## config.mk

```make
export PLATFORM = asap7
export DESIGN_NAME = enc_8b10b_lanes
export DESIGN_NICKNAME = d
export VERILOG_FILES = /design/src/rtl/enc_8b10b_lanes.sv
export SDC_FILE = /design/constraint.sdc
export NUM_CORES = 1
export LEC_CHECK = 0
export BUFFER_PORTS_ARGS = -buffer_cell BUFx2_ASAP7_75t_R
export CAP_MARGIN = 0
export CORE_ASPECT_RATIO = 1.2
export CORE_MARGIN = 1
export CORE_UTILIZATION = 40
export CORNER = TC
export CTS_CLUSTER_SIZE = 10
export DETAILED_ROUTE_END_ITERATION = 16
export PLACE_DENSITY = 0.62
export RECOVER_POWER = 50
export SYNTH_ARGS = -nofsm -noshare
export SYNTH_HDL_FRONTEND = slang
export SYNTH_SLANG_ARGS = --single-unit
```

## constraint.sdc

```tcl
# times in ps, capacitances in fF
create_clock -name clk -period 530 [get_ports clk]
set_input_delay 53 -clock clk [delete_from_list [all_inputs] [get_ports clk]]
set_output_delay 53 -clock clk [all_outputs]
set_load 2 [all_outputs]
```

## src/rtl/enc_8b10b_lanes.sv

```systemverilog
// Registered multi-lane 8b/10b encoder; running disparity chains lane 0 -> LANES-1 and beat to beat.
// Optional macro RD_FORCE_EN adds in_rd_force/in_rd_val to override the lane-0 starting disparity.
module enc_8b10b_lanes #(
  parameter int   LANES   = 2,
  parameter logic RD_INIT = 1'b0
) (
  input  logic                clk,
  input  logic                rst,
  input  logic                in_valid,
  output logic                in_ready,
  input  logic [8*LANES-1:0]  in_data,
  input  logic [LANES-1:0]    in_k,
`ifdef RD_FORCE_EN
  input  logic                in_rd_force,
  input  logic                in_rd_val,
`endif
  output logic                out_valid,
  input  logic                out_ready,
  output logic [10*LANES-1:0] out_code,
  output logic [LANES-1:0]    out_k_err,
  output logic                rd_out
);

  function automatic logic [2:0] ones6(input logic [5:0] v);
    logic [2:0] n;
    n = 3'd0;
    for (int i = 0; i < 6; i++) n = n + {2'b00, v[i]};
    return n;
  endfunction

  // 5b/6b codes (abcdei) as used when the running disparity is negative.
  function automatic logic [5:0] d6_rdm(input logic [4:0] x);
    case (x)
      5'd0:  d6_rdm = 6'b100111;  5'd1:  d6_rdm = 6'b011101;
      5'd2:  d6_rdm = 6'b101101;  5'd3:  d6_rdm = 6'b110001;
      5'd4:  d6_rdm = 6'b110101;  5'd5:  d6_rdm = 6'b101001;
      5'd6:  d6_rdm = 6'b011001;  5'd7:  d6_rdm = 6'b111000;
      5'd8:  d6_rdm = 6'b111001;  5'd9:  d6_rdm = 6'b100101;
      5'd10: d6_rdm = 6'b010101;  5'd11: d6_rdm = 6'b110100;
      5'd12: d6_rdm = 6'b001101;  5'd13: d6_rdm = 6'b101100;
      5'd14: d6_rdm = 6'b011100;  5'd15: d6_rdm = 6'b010111;
      5'd16: d6_rdm = 6'b011011;  5'd17: d6_rdm = 6'b100011;
      5'd18: d6_rdm = 6'b010011;  5'd19: d6_rdm = 6'b110010;
      5'd20: d6_rdm = 6'b001011;  5'd21: d6_rdm = 6'b101010;
      5'd22: d6_rdm = 6'b011010;  5'd23: d6_rdm = 6'b111010;
      5'd24: d6_rdm = 6'b110011;  5'd25: d6_rdm = 6'b100110;
      5'd26: d6_rdm = 6'b010110;  5'd27: d6_rdm = 6'b110110;
      5'd28: d6_rdm = 6'b001110;  5'd29: d6_rdm = 6'b101110;
      5'd30: d6_rdm = 6'b011110;  5'd31: d6_rdm = 6'b101011;
      default: d6_rdm = 6'b000000;
    endcase
  endfunction

  function automatic logic [3:0] d4_rdm(input logic [2:0] y);
    case (y)
      3'd0: d4_rdm = 4'b1011;  3'd1: d4_rdm = 4'b1001;
      3'd2: d4_rdm = 4'b0101;  3'd3: d4_rdm = 4'b1100;
      3'd4: d4_rdm = 4'b1101;  3'd5: d4_rdm = 4'b1010;
      3'd6: d4_rdm = 4'b0110;  3'd7: d4_rdm = 4'b1110;
      default: d4_rdm = 4'b0000;
    endcase
  endfunction

  // K.28 3b/4b column: balanced entries are the complements of the D column.
  function automatic logic [3:0] k4_rdm(input logic [2:0] y);
    case (y)
      3'd0: k4_rdm = 4'b1011;  3'd1: k4_rdm = 4'b0110;
      3'd2: k4_rdm = 4'b1010;  3'd3: k4_rdm = 4'b1100;
      3'd4: k4_rdm = 4'b1101;  3'd5: k4_rdm = 4'b0101;
      3'd6: k4_rdm = 4'b1001;  3'd7: k4_rdm = 4'b0111;
      default: k4_rdm = 4'b0000;
    endcase
  endfunction

  function automatic logic k_legal(input logic [7:0] b);
    return (b[4:0] == 5'd28) ||
           ((b[7:5] == 3'd7) && ((b[4:0] == 5'd23) || (b[4:0] == 5'd27) ||
                                 (b[4:0] == 5'd29) || (b[4:0] == 5'd30)));
  endfunction

  // Returns {rd_after, abcdeifghj}; k must already be masked to legal codes.
  function automatic logic [10:0] enc_lane(input logic [7:0] b, input logic k, input logic rd);
    logic [4:0] x;
    logic [2:0] y;
    logic       k28, unbal6, rd6, alt, unbal4;
    logic [5:0] six_n, six;
    logic [3:0] four_n, four;
    x      = b[4:0];
    y      = b[7:5];
    k28    = k && (x == 5'd28);
    six_n  = k28 ? 6'b001111 : d6_rdm(x);
    unbal6 = (ones6(six_n) != 3'd3);
    six    = (rd && (unbal6 || (x == 5'd7))) ? ~six_n : six_n;
    rd6    = rd ^ unbal6;
    alt    = (y == 3'd7) &&
             (k || (!rd6 && ((x == 5'd17) || (x == 5'd18) || (x == 5'd20))) ||
                   ( rd6 && ((x == 5'd11) || (x == 5'd13) || (x == 5'd14))));
    four_n = alt ? 4'b0111 : (k28 ? k4_rdm(y) : d4_rdm(y));
    unbal4 = (ones6({2'b00, four_n}) != 3'd2);
    four   = (rd6 && (k28 || unbal4 || (y == 3'd3))) ? ~four_n : four_n;
    return {rd6 ^ unbal4, six, four};
  endfunction

  logic                out_valid_r;
  logic [10*LANES-1:0] code_r;
  logic [LANES-1:0]    kerr_r;
  logic                rd_r;
  logic [10*LANES-1:0] code_s;
  logic [LANES-1:0]    kerr_s;
  logic [10:0]         lane_s;
  logic                rd_start_s, rd_lane_s, accept_s;

`ifdef RD_FORCE_EN
  assign rd_start_s = in_rd_force ? in_rd_val : rd_r;
`else
  assign rd_start_s = rd_r;
`endif

  assign in_ready  = !out_valid_r || out_ready;
  assign accept_s  = in_valid && in_ready;
  assign out_valid = out_valid_r;
  assign out_code  = code_r;
  assign out_k_err = kerr_r;
  assign rd_out    = rd_r;

  // Combinational lane chain: each lane starts from the disparity left by the previous one.
  always_comb begin
    code_s    = {(10*LANES){1'b0}};
    kerr_s    = {LANES{1'b0}};
    lane_s    = 11'd0;
    rd_lane_s = rd_start_s;
    for (int i = 0; i < LANES; i++) begin
      kerr_s[i]          = in_k[i] && !k_legal(in_data[8*i +: 8]);
      lane_s             = enc_lane(in_data[8*i +: 8], in_k[i] && !kerr_s[i], rd_lane_s);
      code_s[10*i +: 10] = lane_s[9:0];
      rd_lane_s          = lane_s[10];
    end
  end

  // Output register and running disparity; everything holds while stalled.
  always_ff @(posedge clk or posedge rst) begin
    if (rst) begin
      out_valid_r <= 1'b0;
      code_r      <= {(10*LANES){1'b0}};
      kerr_r      <= {LANES{1'b0}};
      rd_r        <= RD_INIT;
    end else if (accept_s) begin
      out_valid_r <= 1'b1;
      code_r      <= code_s;
      kerr_r      <= kerr_s;
      rd_r        <= rd_lane_s;
    end else if (out_ready) begin
      out_valid_r <= 1'b0;
    end
  end

endmodule

```

* Word-level counts from Yosys, hierarchy flattened
Memory sizes are Yosys's and may differ from the RTL's. Index checks and enable logic that the tools add are counted.
Cells by class: bitwise gates (word level) 8, add/subtract/negate cells 16, muxes and demuxes 12, reductions and logical operators 54, equal/unequal tests 32
Operators by type and width (count):
- == test 5 bit, second input constant | 16
- == test 5 x 4 -> 1 bit, second input constant | 6
- logical OR 1 bit | 27
- adder 3 x 1 -> 3 bit | 8
- two-way mux 4 bit | 6
- two-way mux 6 bit | 4
- logical AND 1 bit | 19
- adder 2 x 1 -> 3 bit | 4
- != test 3 x 2 -> 1 bit, second input constant | 4
- NOT 6 bit | 2
- == test 5 x 3 -> 1 bit, second input constant | 2
- adder 1 x 1 -> 2 bit | 4
- NOT 4 bit | 2
- logical NOT 1 bit | 7
- == test 3 x 2 -> 1 bit, second input constant | 2
- == test 3 bit, second input constant | 2
- XOR 1 bit | 4
- two-way mux 1 bit | 2
- nonzero test 2 bit | 1
Word-level totals: memories kept 6, register bits 24, output and inout port bits 25, input bits 22, bits in read-only memories 512
Memories:
- (no name shown) | depth 32, bits a word 6, rd ports 1, clocked after Yosys merged registers in 0, write ports 0, RTL line 33 | case (x)
- (no name shown) | depth 32, bits a word 6, rd ports 1, clocked after Yosys merged registers in 0, write ports 0, RTL line 33
- (no name shown) | depth 8, bits a word 4, rd ports 1, clocked after Yosys merged registers in 0, write ports 0, RTL line 66 | case (y)
- (no name shown) | depth 8, bits a word 4, rd ports 1, clocked after Yosys merged registers in 0, write ports 0, RTL line 55 | case (y)
- (no name shown) | depth 8, bits a word 4, rd ports 1, clocked after Yosys merged registers in 0, write ports 0, RTL line 66
- (no name shown) | depth 8, bits a word 4, rd ports 1, clocked after Yosys merged registers in 0, write ports 0, RTL line 55

* Logic depth before layout (Yosys ltp)
Gate-level depths: netlist of the first run.
depth after elaboration 45, depth in mapped cells 11, mapped depth without buffers 9

* Worst setup path after synthesis of the first run
No wires, ideal clock.
path kind input-to-reg, start input port in_data[4], end register code_r[13] (netlist: out_code[13]), buffers on the path 1, required time 522.0 ps, slack 147.6 ps, stages on the path 10, data arrival time 374.3 ps, cells stage by stage BUFx3 OA211x2 OR3x1 AO221x2 XNOR2x1 XOR2x2 OAI21x1 OR4x1 OA211x2 AND3x1
Between the ends: cells in the longest elaborated chain, start to end 45, elaborated cells on any way between the ends 64, classes of those cells add/sub: 11; eq/ne: 14; mux: 5; bitwise: 4; reduce/logical: 29; memory: 1
Ends and longest elaborated chain:
- start, declared | RTL line 11 | input logic [8*LANES-1:0] in_data,
- == test 5 bit | RTL line 77 | ((b[7:5] == 3'd7) && ((b[4:0] == 5'd23) || (b[4:0] == 5'd27) ||
- logical OR 1 bit (2 in a row) | RTL line 77
- logical OR 1 bit | RTL line 78 | (b[4:0] == 5'd29) || (b[4:0] == 5'd30)));
- logical AND 1 bit | RTL line 77
- logical OR 1 bit | RTL line 76 | return (b[4:0] == 5'd28) ||
- logical NOT 1 bit | RTL line 133 | kerr_s[i] = in_k[i] && !k_legal(in_data[8*i +: 8]);
- logical AND 1 bit | RTL line 133
- logical NOT 1 bit | RTL line 134 | lane_s = enc_lane(in_data[8*i +: 8], in_k[i] && !kerr_s[i], rd_lane_s);
- [27 not listed]
- two-way mux 4 bit | RTL line 98 | four_n = alt ? 4'b0111 : (k28 ? k4_rdm(y) : d4_rdm(y));
- adder 1 x 1 -> 2 bit | RTL line 27 | for (int i = 0; i < 6; i++) n = n + {2'b00, v[i]};
- adder 2 x 1 -> 3 bit | RTL line 27
- adder 3 x 1 -> 3 bit | RTL line 27
- != test 3 x 2 -> 1 bit | RTL line 99 | unbal4 = (ones6({2'b00, four_n}) != 3'd2);
- logical OR 1 bit (2 in a row) | RTL line 100 | four = (rd6 && (k28 || unbal4 || (y == 3'd3))) ? ~four_n : four_n;
- logical AND 1 bit | RTL line 100
- two-way mux 4 bit * | RTL line 100
- end signal, assigned | RTL line 144 | code_r <= {(10*LANES){1'b0}};
- end signal, assigned | RTL line 149 | code_r <= code_s;
- end, declared | RTL line 105 | logic [10*LANES-1:0] code_r;
Mark *: on every way between the ends. The rest lies on a longest branch, timed or not. A chain may end at the register's enable or synchronous reset.

* Worst setup path after layout of the first run
start input port in_data[1], end register code_r[13] (netlist: out_code[13])
Same word-level chain as after synthesis.

==> flow_metrics.py, run 1 <==
metrics = {
    "timing": {
        "period_share": 0.717,
        "max-slew-margin-rel": 0.378,
        "hold_viol_final": 0,
        "fmax_ghz": 2.63,
        "rsz0062_at_grt": "no",
        "max_slew.worst_pin.slew_ps": 199,
        "fin_crit_ps": 380,
        "slew_violations": 0,
        "holdWs_ps": 25.1,
        "fin_skew_ps": 5.80,
        "final.setup.tns_ps": 0,
        "setup_viol": 0,
    },
    "yosys": {
        "netlist.area_leader.share": 0.239,
        "seq_area_frac_synth": 0.239,
        "synth_top_cells_by_area": "DFFASRHQNx1 24%, AO21x1 9.0%, XNOR2x2 7.2%",
        "synth_seq_cells": 24,
        "synth_cell_types": 37,
        "syn_inst": 326,
        "synth-warning-count": 1,
        "synth_area_leader_cell": "DFFASRHQNx1",
        "synth_area_sq_um": 38.1,
        "syn_avg_cell_area_sq_um": 0.117,
    },
    "cells_and_area": {
        "final_common_cell": "BUFx2",
        "antenna_cells": 0,
        "layout-drive-gt1-share": 0.384,
        "final_area_sq_um": 43.1,
        "syn_to_final_growth_pct": 13.2,
        "fillerInstances": 521,
        "final_cell_mix": "49 x BUFx2, 46 x INVx1, 39 x AO21x1",
        "num-nets-final": 398,
    },
    "global_routing": {
        "gr-usage-all-layers": 0.0648,
        "grt_pass1_vias": 2728,
        "grt_pass1_wl_um": 1230,
        "overflow": 0,
        "grt_max_degree": 27,
    },
    "drt": {
        "routed_wl_um": 725,
        "drc_errors": 0,
        "viasPerCell": 6.51,
        "wl_per_cell_um": 1.60,
        "antenna_left": 0,
        "m4WireLength_um": 43,
        "drt_iter0_drc": 91,
        "first_pass_iters": 3,
        "drt-m2-wl_um": 303,
        "via_count": 2949,
        "wl_m3_um": 356,
    },
    "power": {
        "p_leak_nw": 29.1,
        "peakVddDrop_mv": 1.89,
        "pwr_density_cell_nw_per_um2": 6540,
    },
    "clocking": {
        "cts_resized": 0,
        "clk_pin_slew_ps": 43,
        "cts_tree": "done",
        "clock-sinks": 24,
        "post-cts-setup-buffers": 0,
        "root_buffer": "BUFx2",
        "numCtsBuffers": 3,
        "insertion_delay_ps": 51,
        "cts_buffer_depth": 2,
        "h-tree-depth": 1,
        "holdBufCountCts": 0,
    },
    "worst_setup_path": {
        "critical_path_class": "input pin to flip-flop",
        "cp-start-kind": "input pin",
        "crit_family": "compound AO/OA/AOI/OAI gates",
        "crit_start": "in_data[1]",
        "crit_arrival_ps": 429,
        "cp_num_buf_inv": 1,
        "critical_path.cell_chain": "BUFx2 > OA211x2 > OR3x1 > AO221x2 > XNOR2x1 > XOR2x2 > OAI21x1 > OR4x1 > OA211x2 > AND3x1",
        "cp.required_ps": 579,
        "critPathCaptureType": "flip-flop",
        "slowest_stage": "OA211x2",
        "worst_path_most_repeated_cell": "OA211x2",
        "slowest_delay_ps": 55,
        "timing.rr.start": "rd_out$_DFFE_PP0P_",
        "crit_fanout": 20,
    },
    "placement": {
        "gp_congestion": 0.530,
        "post_dp_cell_area_sq_um": 42.8,
        "dpl.hpwl_um": 572,
        "io_buffers": 46,
    },
    "die": {
        "die_y_um": 12.7,
        "ios": 47,
        "fp.dieW_um": 10.9,
        "placementRows": 39,
        "dieArea_sq_um": 138,
        "core_area_sq_um": 93.3,
        "initial_core_util": 0.408,
    },
    "worst_hold_path": {
        "hold_start": "in_k[0]",
        "holdCritPathClass": "input pin to flip-flop",
    },
    "run_status": {
        "status": "finished, final reports clean",
    },
    "job": {
        "drv_cap": 0,
    },
}
## path summary, 6_finish.rpt
path / end / slack [ps] / cells after the start
max: out_code[13]$_DFFE_PP0P_ / 150 / 10
min: out_k_err[0]$_DFFE_PP0P_ / 25 / 3
max reg2reg: out_code[13]$_DFFE_PP0P_ / 168 / 8
min reg2reg: out_k_err[1]$_DFFE_PP0P_ / 54 / 1
max in group asynchronous: out_k_err[1]$_DFFE_PP0P_ / 449 / 2
min in group asynchronous: out_valid$_DFFE_PP0P_ / 44 / 2
## state kept, by name (all words and copies together), names as in the netlist
signal / count
rd_out: 1
out_valid: 1
out_k_err: 2
out_code: 20
## per-layer routing
| layer | part of all wire | track usage |
|---|---|---|
| M4 | 0.059 | 0.0138 |
| M7 | 0 | 0 |
| M3 | 0.49 | 0.133 |
| M6 | 0 | 0 |
| M2 | 0.42 | 0.149 |
| M5 | 0.029 | 0.0179 |
## cell usage after synthesis
cell type	number
AND2x2	14
AND3x1	15
AND3x2	1
AND4x1	2
AND5x1	2
AO21x1	39
AO221x1	4
AO221x2	1
AO222x2	1
AO22x1	2
AO32x1	2
AOI21x1	3
AOI221x1	1
AOI22x1	1
BUFx2	20
BUFx3	2
BUFx4f	1
BUFx6f	1
DFFASRHQNx1	24
INVx1	46
MAJx2	5
NAND2x1	17
NAND3x1	1
NOR2x1	14
NOR3x1	1
OA211x2	14
OA21x2	24
OA222x2	1
OAI21x1	9
OAI22x1	2
OR2x2	4
OR3x1	12
OR4x1	9
TIEHIx1	1
XNOR2x1	1
XNOR2x2	17
XOR2x2	12
## worst reg2reg max path: cells and delay by family, from the launching register on
family | cells | stage delay, ps
and+or+nand+nor | 2 | 63
xor gates and xnor gates | 3 | 111
AOI/OAI and AO/OA | 2 | 73
buffers and inverters | 1 | 32
DFF | 1 | 79
## power by group
part / internal [mW] / switching, mW
sequential: 0.0764 / 0.00655
combinational: 0.0926 / 0.0826
clock: 0.00669 / 0.0169
total: 0.176 / 0.106
## cell type report
| class | count | area [sq um] | area share |
|---|---|---|---|
| Tie cell | 24 | 1.05 | 0.0243 |
| Tap cell | 78 | 2.27 | 0.0528 |
| Timing Repair Buffer | 46 | 3.35 | 0.0778 |
| Clock buffer | 3 | 0.219 | 0.00507 |
| Clock inverter | 1 | 0.0729 | 0.00169 |
| Multi-Input combinational cell | 231 | 25.0 | 0.581 |
| Sequential cell | 24 | 9.10 | 0.211 |
| Inverter | 46 | 2.01 | 0.0467 |
## stage by stage
| stage | utilization | setup slack [ps] | power [mW] | std cells |
|---|---|---|---|---|
| 2_1_floorplan | - | 148 | 0.228 | 349 |
| 3_3_place_gp | 0.459 | 98.0 | 0.261 | 449 |
| 3_5_place_dp | 0.459 | 93.1 | 0.262 | 449 |
| 4_1_cts | 0.462 | 152 | 0.285 | 453 |
| 5_1_grt | 0.462 | 139 | 0.295 | 453 |
| 6_report | 0.462 | 150 | 0.282 | 453 |
## cell families (layout without fill, tap and decap cells)
logic type,Yosys count,in the layout,share of synthesized area
and+or+nand+nor,92,92,0.221
DFF,24,24,0.239
other,1,24,0.00115
adders and majority gates,5,5,0.0172
xor gates and xnor gates,30,30,0.127
AOI/OAI and AO/OA,104,104,0.292
buffers and inverters,70,96,0.103
(Power assumes the default switching activity.)
==> run 2, diff against run 1 <==
--- a/config.mk
+++ b/config.mk
@@ -13,7 +13,7 @@
 export CORNER = TC
 export CTS_CLUSTER_SIZE = 10
 export DETAILED_ROUTE_END_ITERATION = 16
-export PLACE_DENSITY = 0.62
+export PLACE_DENSITY = 0.64
 export RECOVER_POWER = 50
 export SYNTH_ARGS = -nofsm -noshare
 export SYNTH_HDL_FRONTEND = slang
==> constraint.sdc (replaced) <==
# times in ps, capacitances in fF
create_clock -name clk -period 320 [get_ports clk]
set_input_delay 32 -clock clk [delete_from_list [all_inputs] [get_ports clk]]
set_output_delay 32 -clock clk [all_outputs]
set_load 2 [all_outputs]
==> flow_metrics.py, run 2 (synthesized netlist as in run 1, its figures left out) <==
metrics = {
    "die": {
        "fp.dieW_um": 10.9,
        "ios": 47,
        "dieArea_sq_um": 138,
        "initial_core_util": 0.408,
        "placementRows": 39,
        "core_area_sq_um": 93.3,
        "die_y_um": 12.7,
    },
    "placement": {
        "dpl.hpwl_um": 637,
        "io_buffers": 46,
        "gp_congestion": 0.537,
        "place_ws_ps": -48.4,
    },
    "cells_and_area": {
        "antenna_cells": 0,
        "final_cell_mix": "57 x BUFx3, 50 x BUFx2, 46 x INVx1, 39 x AO21x1",
        "largest_register_ffs": 20,
        "num-nets-final": 457,
        "final_common_cell": "BUFx3",
        "layout-drive-gt1-share": 0.470,
        "syn_to_final_growth_pct": 27.3,
    },
    "drt": {
        "wl_per_cell_um": 1.50,
        "highest_layer": "M5",
        "drt-m2-wl_um": 296,
        "wl_m3_um": 394,
        "viasPerCell": 6.18,
        "m4WireLength_um": 47,
        "via_count": 3166,
        "drc_errors": 0,
        "antenna_left": 0,
        "drt_iter0_drc": 81,
        "routed_wl_um": 768,
        "first_pass_iters": 2,
    },
    "worst_setup_path": {
        "timing.rr.end": "out_code[10]$_DFFE_PP0P_",
        "slowest_delay_ps": 72,
        "crit_start": "rd_out$_DFFE_PP0P_",
        "reg2reg_depth": 8,
        "crit_fanout": 4,
        "critical_path.cell_chain": "INVx1 > XNOR2x2 > XNOR2x1 > XOR2x2 > OR4x1 > AND3x4 > OR4x1 > OA211x2",
        "crit_arrival_ps": 377,
        "cp-start-kind": "flip-flop",
        "worst_path_most_repeated_cell": "OR4x1",
        "r2r_slack_ps": -10,
        "critPathCaptureType": "flip-flop",
        "cp.required_ps": 367,
        "slowest_stage": "DFFASRHQNx1",
        "timing.rr.start": "rd_out$_DFFE_PP0P_",
        "endpoint": "out_code[10]$_DFFE_PP0P_",
        "critical_path_class": "flip-flop to flip-flop",
    },
    "clocking": {
        "cts_tree": "done",
        "numCtsBuffers": 3,
        "clk_pin_slew_ps": 45,
        "cts_buffer_depth": 2,
        "insertion_delay_ps": 52,
        "clock-sinks": 24,
        "h-tree-depth": 1,
        "root_buffer": "BUFx2",
    },
    "worst_hold_path": {
        "holdCritPathClass": "input pin to flip-flop",
        "hold_depth": 4,
    },
    "timing": {
        "fin_crit_ps": 330,
        "fmax_ghz": 3.03,
        "max_slew.worst_pin.slew_ps": 202,
        "max-slew-margin-rel": 0.367,
        "fin_skew_ps": 6.39,
        "hold_viol_final": 0,
        "period_share": 1.03,
        "rsz0062_at_grt": "yes",
        "setup_viol": 2,
        "setup_slack_ps": -9.91,
        "slew_violations": 0,
        "holdWs_ps": 13.1,
    },
    "power": {
        "peakVddDrop_mv": 3.13,
        "pwr_density_cell_nw_per_um2": 10500,
        "power.total_uw": 511,
        "p_leak_nw": 36.5,
    },
    "global_routing": {
        "grt_pass1_vias": 2999,
        "overflow": 0,
        "grt_pass1_wl_um": 1300,
        "grt_max_degree": 25,
        "gr-usage-all-layers": 0.0687,
    },
    "job": {
        "drv_cap": 0,
    },
    "run_status": {
        "status": "complete, but fails checks",
        "violations": "negative setup slack",
    },
}
run 2: cell count changes in the layout (fill, tap and decap cells not counted), sizes merged:
cell and change:
BUF +59
run 2: metrics by stage:
stage	setup TNS (ps)	utilization	area (sq um)	std cells
after global placement	-237	0.513	47.8	505
after floorplan	-101	-	39.5	349
after CTS	-12.0	0.518	48.3	510
after global routing	-32.0	0.520	48.5	512
after detailed placement	-265	0.513	47.8	505
final	-14.0	0.520	48.5	512
run 2: worst min path at each step:
| stage | startpoint | to | slack [ps] |
|---|---|---|---|
| final | in_k[1] | out_k_err[1]$_DFFE_PP0P_ | 13 |
| after global routing | in_k[1] | out_k_err[1]$_DFFE_PP0P_ | 13 |
| after CTS | in_k[1] | out_k_err[1]$_DFFE_PP0P_ | 13 |
| after detailed placement | out_k_err[1]$_DFFE_PP0P_ | out_k_err[1]$_DFFE_PP0P_ | 57 |
| after global placement | out_k_err[1]$_DFFE_PP0P_ | out_k_err[1]$_DFFE_PP0P_ | 57 |
| after floorplan | in_k[0] | out_k_err[0]$_DFFE_PP0P_ | 41 |
run 2: metal layers:
metal	vias to the layer above	global-route usage
M1	1304	-
M5	0	0.0203
M2	1684	0.151
M3	146	0.149
M6	0	0
M7	-	0
M4	32	0.0106
run 2: critical path: cells and delay by family, from the launching register on:
| family | cells | cell delay [ps] |
|---|---|---|
| buffers and inverters | 1 | 19 |
| DFF | 1 | 72 |
| xor gates and xnor gates | 3 | 95 |
| and+or+nand+nor | 3 | 103 |
| AOI/OAI and AO/OA | 1 | 36 |
run 2: final cells by class:
| class | instances | area (sq um) |
|---|---|---|
| timing repair buffer | 105 | 8.56 |
| tie | 24 | 1.05 |
| multi-input combinational | 231 | 25.2 |
| clock inverter | 1 | 0.0729 |
| sequential | 24 | 9.10 |
| tap | 78 | 2.27 |
| clock buffer | 3 | 0.219 |
| inverter | 46 | 2.01 |
| fill | 548 | 44.8 |
run 2: timing repair:
| item | in CTS | in global routing |
|---|---|---|
| gates resized for setup | 2 | 0 |
| hold endpoints to repair | 0 | 0 |
| endpoints found under the setup margin | 2 | 4 |
| pin swaps | 5 | 1 |
| setup buffers | 1 | 2 |
| hold buffers | 0 | 0 |
run 2: power by group:
group	total (mW)	internal [mW]	switching [mW]
sequential	0.137	0.127	0.00993
clock	0.0395	0.0111	0.0284
combinational	0.335	0.188	0.147
